`src/rtl/trigger_source_arbiter_if.sv`:
```
// Trigger arbiter bus: raw trigger/control inputs and accepted-trigger/scaler outputs.
// The arbiter uses the slave side; the driver of the triggers uses the master side.
interface trigger_source_arbiter_if #(
    parameter int NUM_SRC   = 4,
    parameter int HOLDOFF_W = 8,
    parameter int CNT_W     = 16,
    parameter int SEL_W     = 2
);
    logic [NUM_SRC-1:0]   trig_i;
    logic [NUM_SRC-1:0]   en_i;
    logic [HOLDOFF_W-1:0] holdoff_i;
    logic                 busy_i;
    logic                 pps_i;
    logic                 clr_i;
    logic [SEL_W-1:0]     scal_addr_i;
    logic                 trig_o;
    logic [NUM_SRC-1:0]   trig_src_o;
    logic [CNT_W-1:0]     scal_dat_o;
    logic [CNT_W-1:0]     dropped_o;
    logic                 holdoff_o;

    modport slave (
        input  trig_i, en_i, holdoff_i, busy_i, pps_i, clr_i, scal_addr_i,
        output trig_o, trig_src_o, scal_dat_o, dropped_o, holdoff_o
    );

    modport master (
        output trig_i, en_i, holdoff_i, busy_i, pps_i, clr_i, scal_addr_i,
        input  trig_o, trig_src_o, scal_dat_o, dropped_o, holdoff_o
    );
endinterface

```
`src/rtl/trigger_source_arbiter.sv`:
```
// Trigger source arbiter: synchronises raw trigger levels, merges coincident edges into one
// accepted pulse, applies a programmable deadtime, and keeps per-second scalers and a drop count.
module trigger_source_arbiter #(
    parameter int NUM_SRC   = 4,
    parameter int HOLDOFF_W = 8,
    parameter int CNT_W     = 16,
    parameter int SEL_W     = 2
) (
    input  logic                   clk_i,
    input  logic                   rst_n_i,
    trigger_source_arbiter_if.slave bus
);

    typedef enum logic [0:0] {
        ST_IDLE = 1'b0,
        ST_HOLD = 1'b1
    } state_e;

    localparam logic [CNT_W-1:0]     CNT_MAX  = {CNT_W{1'b1}};
    localparam logic [CNT_W:0]       CNT_INC  = {{CNT_W{1'b0}}, 1'b1};
    localparam logic [HOLDOFF_W-1:0] HOLD_ONE = {{(HOLDOFF_W-1){1'b0}}, 1'b1};
    localparam logic [HOLDOFF_W-1:0] HOLD_ZRO = {HOLDOFF_W{1'b0}};

    // Number of set bits, widened so it can be added straight onto a counter.
    function automatic logic [CNT_W:0] count_ones(input logic [NUM_SRC-1:0] v);
        logic [CNT_W:0] n;
        n = {(CNT_W+1){1'b0}};
        for (int k = 0; k < NUM_SRC; k++) begin
            n = n + {{CNT_W{1'b0}}, v[k]};
        end
        return n;
    endfunction

    function automatic logic [CNT_W-1:0] sat_add(input logic [CNT_W-1:0] a,
                                                 input logic [CNT_W:0]   b);
        logic [CNT_W:0] s;
        s = {1'b0, a} + b;
        return s[CNT_W] ? CNT_MAX : s[CNT_W-1:0];
    endfunction

    logic [NUM_SRC-1:0]   sync1_q, sync1_d;
    logic [NUM_SRC-1:0]   sync2_q, sync2_d;
    logic [NUM_SRC-1:0]   dly_q, dly_d;
    state_e               state_q, state_d;
    logic [HOLDOFF_W-1:0] hcnt_q, hcnt_d;
    logic                 trig_q, trig_d;
    logic [NUM_SRC-1:0]   trig_src_q, trig_src_d;
    logic [CNT_W-1:0]     drop_q, drop_d;
    logic [CNT_W-1:0]     scal_q, scal_d;
    logic [CNT_W-1:0]     run_q [NUM_SRC];
    logic [CNT_W-1:0]     run_d [NUM_SRC];
    logic [CNT_W-1:0]     lat_q [NUM_SRC];
    logic [CNT_W-1:0]     lat_d [NUM_SRC];

    logic [NUM_SRC-1:0]   req_s;
    logic [NUM_SRC-1:0]   mreq_s;
    logic                 accept_s;

    assign req_s  = sync2_q & ~dly_q;
    assign mreq_s = req_s & bus.en_i;

    // Next-state logic: synchronizers, arbitration FSM, drop counter and scalers.
    always_comb begin
        sync1_d    = bus.trig_i;
        sync2_d    = sync1_q;
        dly_d      = sync2_q;
        state_d    = state_q;
        hcnt_d     = hcnt_q;
        trig_d     = 1'b0;
        trig_src_d = {NUM_SRC{1'b0}};
        drop_d     = drop_q;
        accept_s   = 1'b0;
        run_d      = run_q;
        lat_d      = lat_q;
        scal_d     = {CNT_W{1'b0}};
        for (int k = 0; k < NUM_SRC; k++) begin
            scal_d = (bus.scal_addr_i == SEL_W'(k)) ? lat_q[k] : scal_d;
        end

        if (bus.clr_i) begin
            // Clear wins over everything; the synchronizer chain keeps tracking trig_i.
            state_d = ST_IDLE;
            hcnt_d  = HOLD_ZRO;
            drop_d  = {CNT_W{1'b0}};
            scal_d  = {CNT_W{1'b0}};
            for (int k = 0; k < NUM_SRC; k++) begin
                run_d[k] = {CNT_W{1'b0}};
                lat_d[k] = {CNT_W{1'b0}};
            end
        end else begin
            case (state_q)
                ST_IDLE: begin
                    if ((mreq_s != {NUM_SRC{1'b0}}) && !bus.busy_i) begin
                        accept_s   = 1'b1;
                        trig_d     = 1'b1;
                        trig_src_d = mreq_s;
                        if (bus.holdoff_i != HOLD_ZRO) begin
                            state_d = ST_HOLD;
                            hcnt_d  = bus.holdoff_i;
                        end else begin
                            state_d = ST_IDLE;
                        end
                    end else begin
                        drop_d = sat_add(drop_q, count_ones(mreq_s));
                    end
                end
                ST_HOLD: begin
                    drop_d = sat_add(drop_q, count_ones(mreq_s));
                    hcnt_d = hcnt_q - HOLD_ONE;
                    if (hcnt_q == HOLD_ONE) begin
                        state_d = ST_IDLE;
                    end else begin
                        state_d = ST_HOLD;
                    end
                end
                default: begin
                    state_d = ST_IDLE;
                    hcnt_d  = HOLD_ZRO;
                end
            endcase

            // A PPS snapshot still credits a trigger accepted in the same cycle to the new second.
            for (int k = 0; k < NUM_SRC; k++) begin
                if (bus.pps_i) begin
                    lat_d[k] = run_q[k];
                    run_d[k] = (accept_s && mreq_s[k]) ? CNT_INC[CNT_W-1:0] : {CNT_W{1'b0}};
                end else if (accept_s && mreq_s[k]) begin
                    run_d[k] = sat_add(run_q[k], CNT_INC);
                end else begin
                    run_d[k] = run_q[k];
                end
            end
        end
    end

    // State and output registers with asynchronous active-low reset.
    always_ff @(posedge clk_i or negedge rst_n_i) begin
        if (!rst_n_i) begin
            sync1_q    <= {NUM_SRC{1'b0}};
            sync2_q    <= {NUM_SRC{1'b0}};
            dly_q      <= {NUM_SRC{1'b0}};
            state_q    <= ST_IDLE;
            hcnt_q     <= HOLD_ZRO;
            trig_q     <= 1'b0;
            trig_src_q <= {NUM_SRC{1'b0}};
            drop_q     <= {CNT_W{1'b0}};
            scal_q     <= {CNT_W{1'b0}};
            for (int k = 0; k < NUM_SRC; k++) begin
                run_q[k] <= {CNT_W{1'b0}};
                lat_q[k] <= {CNT_W{1'b0}};
            end
        end else begin
            sync1_q    <= sync1_d;
            sync2_q    <= sync2_d;
            dly_q      <= dly_d;
            state_q    <= state_d;
            hcnt_q     <= hcnt_d;
            trig_q     <= trig_d;
            trig_src_q <= trig_src_d;
            drop_q     <= drop_d;
            scal_q     <= scal_d;
            for (int k = 0; k < NUM_SRC; k++) begin
                run_q[k] <= run_d[k];
                lat_q[k] <= lat_d[k];
            end
        end
    end

    assign bus.trig_o     = trig_q;
    assign bus.trig_src_o = trig_src_q;
    assign bus.scal_dat_o = scal_q;
    assign bus.dropped_o  = drop_q;
    assign bus.holdoff_o  = (state_q == ST_HOLD);

endmodule

```
`src/flat_wrapper.sv`:
```
// flat-port wrapper written by rule: the top's interface ports become plain ports
module trigger_source_arbiter_flat 
#(
    parameter int NUM_SRC   = 4,
    parameter int HOLDOFF_W = 8,
    parameter int CNT_W     = 16,
    parameter int SEL_W     = 2
)
  (clk_i, rst_n_i, bus_trig_i, bus_en_i, bus_holdoff_i, bus_busy_i, bus_pps_i, bus_clr_i, bus_scal_addr_i, bus_trig_o, bus_trig_src_o, bus_scal_dat_o, bus_dropped_o, bus_holdoff_o);
  trigger_source_arbiter_if #(.NUM_SRC(NUM_SRC), .HOLDOFF_W(HOLDOFF_W), .CNT_W(CNT_W), .SEL_W(SEL_W)) bus_i ();
  input  logic clk_i;
  input  logic rst_n_i;
  input wire logic [$bits(bus_i.trig_i)-1:0] bus_trig_i;
  input wire logic [$bits(bus_i.en_i)-1:0] bus_en_i;
  input wire logic [$bits(bus_i.holdoff_i)-1:0] bus_holdoff_i;
  input wire logic [$bits(bus_i.busy_i)-1:0] bus_busy_i;
  input wire logic [$bits(bus_i.pps_i)-1:0] bus_pps_i;
  input wire logic [$bits(bus_i.clr_i)-1:0] bus_clr_i;
  input wire logic [$bits(bus_i.scal_addr_i)-1:0] bus_scal_addr_i;
  output wire logic [$bits(bus_i.trig_o)-1:0] bus_trig_o;
  output wire logic [$bits(bus_i.trig_src_o)-1:0] bus_trig_src_o;
  output wire logic [$bits(bus_i.scal_dat_o)-1:0] bus_scal_dat_o;
  output wire logic [$bits(bus_i.dropped_o)-1:0] bus_dropped_o;
  output wire logic [$bits(bus_i.holdoff_o)-1:0] bus_holdoff_o;
  assign bus_i.trig_i = bus_trig_i;
  assign bus_i.en_i = bus_en_i;
  assign bus_i.holdoff_i = bus_holdoff_i;
  assign bus_i.busy_i = bus_busy_i;
  assign bus_i.pps_i = bus_pps_i;
  assign bus_i.clr_i = bus_clr_i;
  assign bus_i.scal_addr_i = bus_scal_addr_i;
  assign bus_trig_o = bus_i.trig_o;
  assign bus_trig_src_o = bus_i.trig_src_o;
  assign bus_scal_dat_o = bus_i.scal_dat_o;
  assign bus_dropped_o = bus_i.dropped_o;
  assign bus_holdoff_o = bus_i.holdoff_o;
  trigger_source_arbiter #(.NUM_SRC(NUM_SRC), .HOLDOFF_W(HOLDOFF_W), .CNT_W(CNT_W), .SEL_W(SEL_W)) u_core (.clk_i(clk_i), .rst_n_i(rst_n_i), .bus(bus_i));
endmodule
```
`config.mk`:
```
export PLATFORM = ihp-sg13g2
export DESIGN_NAME = trigger_source_arbiter_flat
export DESIGN_NICKNAME = d
export VERILOG_FILES = /design/src/rtl/trigger_source_arbiter_if.sv /design/src/rtl/trigger_source_arbiter.sv /design/src/flat_wrapper.sv
export SDC_FILE = /design/constraint.sdc
export NUM_CORES = 1
export LEC_CHECK = 0
export BUFFER_PORTS_ARGS = -buffer_cell sg13g2_buf_1
export CORE_ASPECT_RATIO = 1.1
export CORE_MARGIN = 24
export CORE_UTILIZATION = 25
export CTS_BUF_LIST = sg13g2_buf_8
export DETAILED_ROUTE_END_ITERATION = 10
export PLACE_DENSITY = 0.43
export RECOVER_POWER = 25
export SKIP_CTS_REPAIR_TIMING = 1
export SLEW_MARGIN = 20
export SYNTH_ARGS = -nofsm -noshare
export SYNTH_HDL_FRONTEND = slang
export SYNTH_SLANG_ARGS = --single-unit
```
`constraint.sdc`:
```
create_clock -name clk_i -period 4 [get_ports clk_i]
set_input_delay 0.2 -clock clk_i [delete_from_list [all_inputs] [get_ports clk_i]]
set_output_delay 0.2 -clock clk_i [all_outputs]
set_load 0.02 [all_outputs]
```
After elaboration in Yosys (flattened, before gate mapping)
Index checks and enable logic that the tools add are counted.
Widths: inputs -> output; s select.
{"block": "totals", "ff_bits": 186, "input_bits": 23, "output_inout_bits": 38, "wordCells": 99}
{"block": "op_classes", "add_sub_neg": 9, "n_eq_ne": 7, "mux": 47, "n_bitwise": 4, "reduce_logical": 15}
{"op": "$mux 16", "count": 24}
{"op": "$mux 64", "count": 2}
{"op": "$add 16x1->17 const B", "count": 4}
{"op": "$add 17x1->17", "count": 2}
{"op": "$pmux 16 s2", "count": 1}
{"op": "$mux 8", "count": 3}
{"op": "$add 16x17->17", "count": 1}
{"op": "$pmux 8 s2", "count": 1}
{"op": "$mux 1", "count": 12}
{"op": "$mux 4", "count": 3}
{"op": "$reduce_bool 3->1", "count": 4}
{"op": "$and 4x4->4", "count": 2}
{"op": "$eq 8x1->1 const B", "count": 1}
{"op": "$reduce_bool 8->1", "count": 1}
{"op": "$sub 8x1->8 const B", "count": 1}
{"op": "$ne 3x2->1 const B", "count": 2}
{"op": "$logic_and 1x1->1", "count": 5}
{"op": "$eq 2x2->1 const B", "count": 2}
{"op": "$not 4->4", "count": 1}
{"op": "$reduce_bool 4->1", "count": 1}
{"op": "$ne 3x3->1 const B", "count": 1}
{"op": "$add 1x1->2", "count": 1}
{"op": "$eq 2x1->1 const B", "count": 1}
{"op": "$logic_not 2->1", "count": 1}
{"op": "other kinds (5)", "count": 5}

Depth between registers and ports, before layout
Gate-level depths: netlist (run 1).
{"block": "logic_depth", "depth_word": 12, "ltp_mapped": 10, "ltp_nobuf": 6}

Least setup slack after synthesis (run 1)
No wires, ideal clock.
{"block": "synth_timing", "path_type": "input-to-reg", "from": "input bus_en_i[2]", "to": "register u_core.drop_q[3] (netlist: u_core.bus.dropped_o[3])", "setup_ns": 0.138, "t_arrival_ns": 1.176, "required_time_ns": 3.862, "slack_ns": 2.685, "stages": 9, "n_path_buf": 3, "cell_sequence": "nand3b_1 -> buf_4 -> o21ai_1 -> nand4_1 -> nand3_1 -> buf_4 -> buf_2 -> nand4_1 -> a221oi_1"}
{"block": "synth_via", "elab_chain_cells": 8, "elab_cells_between_ends": 11, "classes_between": "add/sub (3); eq/ne (1); mux (4); bitwise (1); reduce/logical (2)"}
{"element": "start, declared", "line": "flat_wrapper.sv:14", "rtl": "input wire logic [$bits(bus_i.en_i)-1:0] bus_en_i;"}
{"element": "$and 4x4->4 *", "line": "trigger_source_arbiter.sv:60", "rtl": "assign mreq_s = req_s & bus.en_i;"}
{"element": "$add 17x1->17 (2 in series)", "line": "trigger_source_arbiter.sv:29", "rtl": "n = n + {{CNT_W{1'b0}}, v[k]};"}
{"element": "$add 16x17->17", "line": "trigger_source_arbiter.sv:37", "rtl": "s = {1'b0, a} + b;"}
{"element": "$mux 16", "line": "trigger_source_arbiter.sv:38", "rtl": "return s[CNT_W] ? CNT_MAX : s[CNT_W-1:0];"}
{"element": "$mux 16", "line": "trigger_source_arbiter.sv:93", "rtl": "if ((mreq_s != {NUM_SRC{1'b0}}) && !bus.busy_i) begin"}
{"element": "$pmux 16 s2", "line": "trigger_source_arbiter.sv:91", "rtl": "case (state_q)"}
{"element": "$mux 16", "line": "trigger_source_arbiter.sv:80", "rtl": "if (bus.clr_i) begin"}
{"element": "end signal, assigned", "line": "trigger_source_arbiter.sv:146", "rtl": "drop_q <= {CNT_W{1'b0}};"}
{"element": "end signal, assigned", "line": "trigger_source_arbiter.sv:160", "rtl": "drop_q <= drop_d;"}
{"element": "end, declared", "line": "trigger_source_arbiter.sv:48", "rtl": "logic [CNT_W-1:0] drop_q, drop_d;"}
Mark *: on every way between the ends. The rest lies on a longest branch, timed or not. The select of a mux whose other input is x is not followed.
A chain may end at the register's enable or synchronous reset.

Worst setup path after layout (run 1)
{"block": "layout_timing", "from": "register u_core.sync2_q[0] (netlist: u_core.dly_d[0])", "to": "register u_core.drop_q[13] (netlist: u_core.bus.dropped_o[13])"}
{"block": "layout_via", "elab_chain_cells": 10, "elab_cells_between_ends": 13, "classes_between": "add/sub (4); eq/ne (1); mux (4); bitwise (2); reduce/logical (2)"}
{"element": "start, declared", "line": "trigger_source_arbiter.sv:42", "rtl": "logic [NUM_SRC-1:0] sync2_q, sync2_d;"}
{"element": "start signal, assigned", "line": "trigger_source_arbiter.sv:140", "rtl": "sync2_q <= {NUM_SRC{1'b0}};"}
{"element": "start signal, assigned", "line": "trigger_source_arbiter.sv:154", "rtl": "sync2_q <= sync2_d;"}
{"element": "$and 4x4->4 *", "line": "trigger_source_arbiter.sv:59", "rtl": "assign req_s = sync2_q & ~dly_q;"}
{"element": "$and 4x4->4 *", "line": "trigger_source_arbiter.sv:60"}
{"element": "$add 1x1->2", "line": "trigger_source_arbiter.sv:29"}
{"element": "$add 17x1->17 (2 in series)", "line": "trigger_source_arbiter.sv:29"}
{"element": "$add 16x17->17", "line": "trigger_source_arbiter.sv:37"}
{"element": "$mux 16", "line": "trigger_source_arbiter.sv:38"}
{"element": "$mux 16", "line": "trigger_source_arbiter.sv:93"}
{"element": "$pmux 16 s2", "line": "trigger_source_arbiter.sv:91"}
{"element": "$mux 16", "line": "trigger_source_arbiter.sv:80"}
Marked as above.

==> impl_metrics.yaml, run 1 <==
global_route:
  grt_pass1_vias: 7536
  grt_use_total_pct: 4.84
  gr-total-overflow: 0
  antenna_found_initial: 0
  grt_pass1_wl_um: 52700
  grt_max_degree: 17
floorplan:
  dieArea_um2: 93100
  initial_core_util_pct: 25.5
  die_w_um: 293
  io_pins: 61
  coreArea_um2: 64800
  std_cell_rows: 70
  taps: 0
  die_y_um: 318
sta:
  fin_skew_ns: 0.00526
  worst_pin_slew_ns: 0.486
  slew_violations: 0
  drv_fanout: 1
  finalSetupViolCount: 0
  hold_viol: 0
  relSlewSlack_pct: 80.6
  finalCritPeriodShare_pct: 44.2
  tns_ns: 0
  fmax_mhz: 566
  rsz0062_at_grt: "no"
  post-route-min-period_ns: 1.77
yosys:
  yosys.area.top_type_share_pct: 55.1
  syn_area_um2: 16500
  synth_comb_area_leader: "simple AND/OR/NAND/NOR gates"
  synth.net_count: 968
  synthMuxAreaShare_pct: 5.12
  synthTopCellsByArea: "dfrbpq_1 55%, nand2_1 6.9%, a21oi_1 6.6%"
  yosys.area_share.simple_pct: 23.9
  synth_seq_cells: 186
  syn_area_per_cell_um2: 17.5
  synth-warning-count: 1
  synth_xor_xnor_area_share_pct: 0.527
  yosysMostFrequentCell: "dfrbpq_1"
  synthDistinctLibCells: 35
  synth-compound-area-share_pct: 10.1
  synth_flop_cell: "dfrbpq_1"
  ys_top_cells_by_count: "186 x dfrbpq_1, 158 x nand2_1, 121 x a21oi_1"
  syn_inst: 945
  synth_top_area_cell: "dfrbpq_1"
  seq_area_frac_synth_pct: 55.1
worst_setup_path:
  cp-start-kind: "register"
  r2r_slack_ns: 2.23
  cp_max_fo: 8
  path_class: "reg -> reg"
  timing.rr.end: "u_core.bus.dropped_o[13]"
  endpoint_kind: "register"
  endpoint: "u_core.bus.dropped_o[13]"
  r2r-start: "u_core.dly_d[0]"
  cp.arrival_ns: 1.97
  reg2reg_depth: 8
  crit_required_ns: 4.20
  critical_path.startpoint: "u_core.dly_d[0]"
route:
  routed_wl_um: 33500
  final_antenna_net_count: 0
  viasPerCell: 6.52
  drt_iter0_drc: 287
  wl_per_cell_um: 31.0
  wl_metal3_um: 13900
  vias: 7056
  drt_first_pass_iters: 4
  wl_metal2_um: 19200
  route.detailed.drc: 0
  metal4_length_um: 463
place:
  gp_congestion: 0.485
  port_buffers: 60
  hpwl_um: 26100
  dpl_cell_area_um2: 17000
  place_inst: 1024
final_layout:
  stdcell_count: 1083
  insertedDiodeCount: 0
  drive_above_1_share_pct: 5.72
  fin_area_um2: 18200
  area_growth_pct: 10.3
  n_fill_cell: 4385
  nets: 1102
  fin_util_pct: 28.1
clock_tree:
  cts_made_buffers: 49
  cts_htree_levels: 5
  cts_tree: "done"
  cts-root-buf: "buf_8"
  cts_sinks: 186
  insertion_delay_ns: 0.31
  clk_path_buf_depth: 3
  clkTransAtPathRegs_ns: 0.03
status:
  violations: "max-fanout violations"
  status: "finished, violations left"
power:
  leakagePower_uw: 2.97
  irDropWorstVdd_v: 0.00225
  pwr_density_cell_nw_per_um2: 229
  power.total_uw: 4170
worst_hold_path:
  hold_depth: 3
  hp-class: "in -> reg"
job:
  drv_cap: 0
## power breakdown
group,switching [uW],total [uW],internal [uW]
clock,537,1440,901
combinational,114,183,68.9
sequential,11.3,2550,2540
## area by class of cell
| cell class | instances | area (um^2) | area share (%) |
|---|---|---|---|
| multi-input cells | 649 | 6550 | 35.9 |
| clock buffers | 49 | 1160 | 6.34 |
| repair buffers | 159 | 1190 | 6.53 |
| flip-flops and latches | 186 | 9110 | 50.0 |
| clock inverters | 6 | 32.7 | 0.179 |
| inverters | 34 | 185 | 1.02 |
## worst min path at each step
stage | from | end | slack (ns)
2_1_floorplan | u_core.sync1_q[0] | u_core.dly_d[0] | 0.18
3_3_place_gp | u_core.sync1_q[3] | u_core.dly_d[3] | 0.18
3_5_place_dp | u_core.sync1_q[2] | u_core.dly_d[2] | 0.18
4_1_cts | bus_trig_i[3] | u_core.sync1_q[3] | -0.06
5_1_grt | bus_en_i[1] | u_core.bus.trig_src_o[1] | 0.06
6_report | bus_en_i[1] | u_core.bus.trig_src_o[1] | 0.08
## cell families (layout without fill, tap and decap cells)
kind of cell           after synthesis  after routing
AO/OA/AOI/OAI                      173            173
XOR/XNOR                             6              6
buffers and inverters              110            248
flip-flops                         186            186
multiplexers                        29             29
AND/OR/NAND/NOR                    441            441
## through the flow
| stage | worst slack [ns] | hold WS, ns |
|---|---|---|
| finish | 2.23 | 0.0844 |
| floorplan | 2.69 | 0.184 |
| global route | 2.02 | 0.0590 |
| CTS | 2.24 | -0.0613 |
| detailed placement | 2.18 | 0.184 |
| global placement | 2.20 | 0.184 |
## sequential cells by signal (all words and copies together), names as in the netlist
name	count
u_core.dly_d	4
u_core.bus.holdoff_o	1
u_core.bus.dropped_o	16
u_core.bus.scal_dat_o	16
u_core.run_q	64
u_core.hcnt_q	8
u_core.bus.trig_o	1
u_core.dly_q	4
u_core.bus.trig_src_o	4
u_core.lat_q	64
u_core.sync1_q	4
## critical path, stage by stage (launching register included)
cell	delay (ns)
dfrbpq_1	0.19
nand3b_1	0.41
nand2b_1	0.13
a21oi_1	0.10
nor2_2	0.13
buf_1	0.16
buf_1	0.17
nand4_1	0.20
mux2_1	0.17
## routing by layer
metal   vias to the layer above  GRT usage (%)  part of all wire (%)
Metal5                        -              0                     0
Metal4                        0              0                   1.4
Metal3                       57           7.37                    41
Metal2                     3292           12.5                    57
Metal1                     3707              -                     -
## cell usage in the layout, fill, tap and decap left out, types with 4 or more instances in the layout
cell type      count
dfrbpq_1         186
and4_1             9
a21oi_1          121
nand3b_1          11
nand2_1          158
nor2b_1           37
mux2_1            13
nand3_1           24
or2_1              9
and3_1            14
a21o_1             4
o21ai_1           31
nor2_1            45
nor3_1            42
a221oi_1          16
buf_1            155
nand4_1           25
nor4_2             5
and2_1            28
dlygate4sd3_1      4
nor4_1             7
or3_1              5
mux4_1            16
inv_1             40
xnor2_1            4
nand2b_1          13
buf_8             49
(Power assumes the default switching activity.)
==> run 2: changes to the inputs <==
PLACE_DENSITY = 0.44   (was 0.43)
clock period = 1.6 ns   (was 4 ns; I/O delays follow)
==> impl_metrics.yaml, run 2 (same netlist as run 1, synthesis figures left out) <==
clock_tree:
  cts_made_buffers: 49
  cts_tree: "done"
  cts_sinks: 186
  cts_htree_levels: 5
  clk_path_buf_depth: 3
  clkTransAtPathRegs_ns: 0.03
  insertion_delay_ns: 0.31
  cts-root-buf: "buf_8"
final_layout:
  final_common_cell: "buf_1"
  top_regs: "u_core.lat_q x64, u_core.run_q x64"
  final_cell_mix: "187 x buf_1, 186 x dfrbpq_1, 158 x nand2_1"
  nets: 1159
  insertedDiodeCount: 0
  drive_above_1_share_pct: 7.63
  n_fill_cell: 4359
  area_growth_pct: 13.2
route:
  final_antenna_net_count: 0
  viasPerCell: 6.28
  wl_per_cell_um: 30.2
  routed_wl_um: 34500
  route.detailed.drc: 0
  vias: 7158
  drt_first_pass_iters: 4
  drt_iter0_drc: 319
sta:
  fmax_mhz: 698
  relSlewSlack_pct: 83.1
  tns_ns: 0
  fin_skew_ns: 0.00732
  worst_pin_slew_ns: 0.425
  finalSetupViolCount: 0
  hold_viol: 0
  drv_fanout: 1
  slew_violations: 0
  post-route-min-period_ns: 1.43
  finalCritPeriodShare_pct: 89.5
  rsz0062_at_grt: "no"
  worst_hold_slack_ns: 0.0413
status:
  violations: "max-fanout violations"
  status: "finished, violations left"
global_route:
  grt_pass1_wl_um: 54000
  grt_use_total_pct: 4.98
  grt_max_degree: 17
  grt_pass1_vias: 7584
  antenna_found_initial: 0
  gr-total-overflow: 0
floorplan:
  dieArea_um2: 93100
  die_y_um: 318
  die_w_um: 293
  std_cell_rows: 70
  taps: 0
  coreArea_um2: 64800
  initial_core_util_pct: 25.5
  io_pins: 61
worst_setup_path:
  crit_required_ns: 1.79
  path_class: "reg -> reg"
  endpoint_kind: "register"
  slowest_delay_ns: 0.21
  cp_max_fo: 6
  cp-start-kind: "register"
  cp.arrival_ns: 1.62
  worst_path_max_delay_cell: "o21ai_1"
  crit_chain: "nand3b_1, o21ai_1, a21oi_1, nor2_2, buf_1, nand4_1, mux2_1"
place:
  hpwl_um: 27000
  port_buffers: 60
  gp_congestion: 0.484
power:
  pwr_density_cell_nw_per_um2: 559
  leakagePower_uw: 2.94
  irDropWorstVdd_v: 0.00493
job:
  drv_cap: 0
worst_hold_path:
  hp-class: "in -> reg"
run 2: critical path: cells and delay by family (launching register included):
family | cells | cell delay, ns
AOI/OAI and AO/OA | 2 | 0.38
buffers and inverters | 1 | 0.14
DFF | 1 | 0.18
muxes | 1 | 0.17
and+or+nand+nor | 3 | 0.44
run 2: area by class of cell:
| class | instances | area (um^2) | share of cell area (%) |
|---|---|---|---|
| flip-flops and latches | 186 | 9110 | 48.7 |
| multi-input cells | 649 | 6550 | 35.0 |
| repair buffers | 216 | 1670 | 8.95 |
| clock buffers | 49 | 1160 | 6.18 |
| inverters | 34 | 185 | 0.989 |
| clock inverters | 6 | 32.7 | 0.175 |
run 2: final timing paths:
check                                       start                       end  slack [ns]  cells past startpoint
min in group asynchronous                 rst_n_i           u_core.lat_q[7]        0.26                      2
worst max register to register    u_core.dly_d[2]  u_core.bus.dropped_o[13]        0.17                      7
worst min-delay path                  bus_en_i[3]  u_core.bus.trig_src_o[3]        0.04                      3
worst max-delay path              u_core.dly_d[2]  u_core.bus.dropped_o[13]        0.17                      7
max in group asynchronous                 rst_n_i   u_core.bus.dropped_o[8]        0.73                      4
worst min register to register  u_core.sync1_q[2]           u_core.dly_d[2]        0.19                      0
run 2: power by group:
| group | internal (uW) | total [uW] | switching, uW |
|---|---|---|---|
| Sequential | 6340 | 6370 | 28.3 |
| Clock | 2250 | 3600 | 1340 |
| Combinational | 193 | 484 | 291 |
| Total | 8790 | 10500 | 1660 |
run 2: per-stage QoR:
step	utilization, %	power, uW	cell area (um^2)	instances	worst slack (ns)
2_1_floorplan	-	6710	16500	945	0.302
3_3_place_gp	27.1	6920	17500	1080	0.0872
3_5_place_dp	27.1	6920	17500	1080	0.0633
4_1_cts	28.9	10600	18700	1135	0.0507
5_1_grt	28.9	10800	18700	1140	0.00366
6_report	28.9	10500	18700	1140	0.167
run 2: routing by layer:
metal	global-route usage, %	part of all wire (%)	up-vias	routed length, um
Metal1	-	-	3816	-
Metal2	13.0	57	3281	19800
Metal3	7.45	41	59	14200
Metal4	0	1.2	2	398
Metal5	0	0.055	-	19
==> run 3: changes to the inputs <==
ABC_AREA = 1   (was not set)
PLACE_DENSITY = 0.43   (was 0.44)
TNS_END_PERCENT = 50   (was not set)
clock period = 1.35 ns   (was 1.6 ns; I/O delays follow)
==> impl_metrics.yaml, run 3 <==
sta:
  slew_violations: 0
  rsz0062_at_grt: "yes"
  layout_setup_ws_ns: -0.617
  relSlewSlack_pct: 89.4
  post-route-min-period_ns: 1.97
  finalSetupViolCount: 81
  drv_fanout: 1
  finalCritPeriodShare_pct: 146
  fmax_mhz: 508
  fin_skew_ns: 0.00827
  worst_pin_slew_ns: 0.266
  hold_viol: 0
floorplan:
  std_cell_rows: 70
  initial_core_util_pct: 25.5
  dieArea_um2: 93300
  io_pins: 61
  die_y_um: 318
  coreArea_um2: 64900
  die_w_um: 293
  taps: 0
clock_tree:
  cts_sinks: 186
  cts_tree: "done"
  insertion_delay_ns: 0.31
  cts_htree_levels: 5
  cts_made_buffers: 49
  cts-root-buf: "buf_8"
  clk_path_buf_depth: 3
  clkTransAtPathRegs_ns: 0.03
yosys:
  seq_area_frac_synth_pct: 55.0
  synth_top_area_cell: "dfrbpq_1"
  yosys.area.top_type_share_pct: 55.0
  ys_top_cells_by_count: "213 x o21ai_1, 186 x dfrbpq_1, 151 x inv_1"
  synthMuxAreaShare_pct: 0
  synth_xor_xnor_area_share_pct: 3.33
  synth_comb_area_leader: "compound AO/OA/AOI/OAI gates"
  synthDistinctLibCells: 31
  syn_area_per_cell_um2: 15.8
  synth_flop_cell: "dfrbpq_1"
  yosys.area_share.simple_pct: 16.0
  synthTopCellsByArea: "dfrbpq_1 55%, o21ai_1 12%, inv_1 5.0%"
  yosysMostFrequentCell: "o21ai_1"
  syn_area_um2: 16600
  synth_seq_cells: 186
  synth-warning-count: 1
  synth.net_count: 1069
  syn_inst: 1046
  synth-compound-area-share_pct: 17.6
status:
  status: "finished, violations left"
  violations: "max-fanout violations, negative setup slack"
power:
  p_seq_share_pct: 60.6
  netSwitchingPower_uw: 2120
  combPwrFrac_pct: 5.1
  p_sw_share_pct: 16.8
  clockPowerShare_pct: 34.4
  leakagePower_uw: 2.85
  pwr_density_cell_nw_per_um2: 612
  irDropWorstVdd_v: 0.0170
  p_int_uw: 10500
final_layout:
  drive_above_1_share_pct: 17.6
  final_common_cell: "buf_1"
  n_fill_cell: 4400
  final_cell_mix: "299 x buf_1, 213 x o21ai_1, 178 x dfrbpq_1"
  stdcell_count: 1410
  insertedDiodeCount: 0
  top_regs: "u_core.lat_q x64, u_core.run_q x64"
  nets: 1426
  area_growth_pct: 24.7
  fin_area_um2: 20600
job:
  drv_cap: 0
route:
  vias: 7942
  viasPerCell: 5.63
  wl_per_cell_um: 25.3
  final_antenna_net_count: 0
  route.detailed.drc: 0
  drt_first_pass_iters: 4
  routed_wl_um: 35700
  drt_iter0_drc: 270
place:
  place_inst: 1328
  gp_congestion: 0.457
  hpwl_um: 27500
  dpl_cell_area_um2: 19100
  port_buffers: 60
global_route:
  gr-total-overflow: 0
  grt_pass1_vias: 8471
  grt_max_degree: 17
  antenna_found_initial: 0
  grt_pass1_wl_um: 55700
  grt_use_total_pct: 5.10
worst_hold_path:
  hp-start: "bus_holdoff_i[4]"
  hold_path_end: "u_core.hcnt_q[4]"
  hp-class: "in -> reg"
  hold_depth: 3
worst_setup_path:
  endpoint_kind: "register"
  reg2reg_depth: 20
  cp.arrival_ns: 2.16
  path_class: "reg -> reg"
  cp_max_fo: 5
  crit_required_ns: 1.54
  r2r_slack_ns: -0.62
  cp-start-kind: "register"
  timing.rr.end: "u_core.bus.dropped_o[14]"
  r2r-start: "u_core.dly_q[1]"
run 3: cell types whose count changed after synthesis, sizes merged, moves of 32 or more:
cell,change
a21oi,-51
nor2,+43
inv,+124
xnor2,+34
o21ai,+182
nor2b,-32
run 3: stage by stage:
stage / TNS, ns / total power [uW] / utilization [%] / setup slack, ns / hold slack [ns]
floorplan: -30.75 / 8010 / - / -0.639 / 0.0997
global placement: -33.35 / 8350 / 29.4 / -0.579 / 0.151
detailed placement: -34.51 / 8350 / 29.4 / -0.632 / 0.153
CTS: -36.31 / 12700 / 31.3 / -0.664 / -0.204
global route: -47.66 / 13100 / 31.8 / -0.867 / 0.0316
finish: -31.34 / 12600 / 31.8 / -0.617 / 0.0373
run 3: layout make-up:
cell class / count / area, um^2 / share of cell area, %
clock inverters: 9 / 49.0 / 0.237
clock buffers: 49 / 1160 / 5.60
repair buffers: 355 / 3080 / 14.9
multi-input cells: 653 / 6300 / 30.5
flip-flops and latches: 186 / 9130 / 44.2
inverters: 158 / 922 / 4.47
run 3: power groups by stage:
stage	clock network [uW]	registers (uW)	logic, uW
2_1_floorplan	0	7720	284
3_5_place_dp	0	7720	630
6_report	4340	7650	638
3_3_place_gp	0	7720	630
5_1_grt	4670	7660	723
4_1_cts	4430	7650	633
run 3: logic make-up (layout without fill, tap and decap cells):
kind of cell / count (synthesis) / after routing
buffers and inverters: 207 / 571
xor gates and xnor gates: 38 / 38
DFF: 186 / 186
and+or+nand+nor: 307 / 307
AOI/OAI and AO/OA: 308 / 308
run 3: worst max-delay path, cell delays in order, from the launching register on:
cell and delay (ns):
dfrbpq_2 0.19, inv_4 0.02, nand3_1 0.13, nand2_1 0.06, nand3_1 0.10, a21oi_2 0.10
xnor2_1 0.13, nand2_2 0.07, nand2_2 0.04, nand2_2 0.05, nand2_2 0.04, nand4_1 0.10
buf_4 0.11, nor3_2 0.08, nand4_1 0.15, nor3_2 0.15, buf_2 0.13, nand2_2 0.06
nand2_1 0.04, nand3_1 0.08, nand2_1 0.04
run 3: routing by layer:
layer / global-route usage (%) / wire length [um]
Metal2: 12.6 / 19700
Metal3: 8.19 / 15700
Metal4: 0 / 270
Metal5: 0 / 0
run 3: worst max-delay path by stage:
| stage | from | to | slack [ns] | depth (start not counted) |
|---|---|---|---|---|
| after global placement | u_core.dly_d[1] | u_core.bus.dropped_o[14] | -0.58 | 22 |
| final | u_core.dly_q[1] | u_core.bus.dropped_o[14] | -0.62 | 20 |
| after CTS | u_core.dly_q[1] | u_core.bus.dropped_o[14] | -0.66 | 21 |
| after detailed placement | u_core.dly_d[1] | u_core.bus.dropped_o[14] | -0.63 | 22 |
| after global routing | u_core.dly_d[1] | u_core.bus.dropped_o[2] | -0.87 | 19 |
| after floorplan | u_core.dly_q[1] | u_core.bus.dropped_o[8] | -0.64 | 23 |
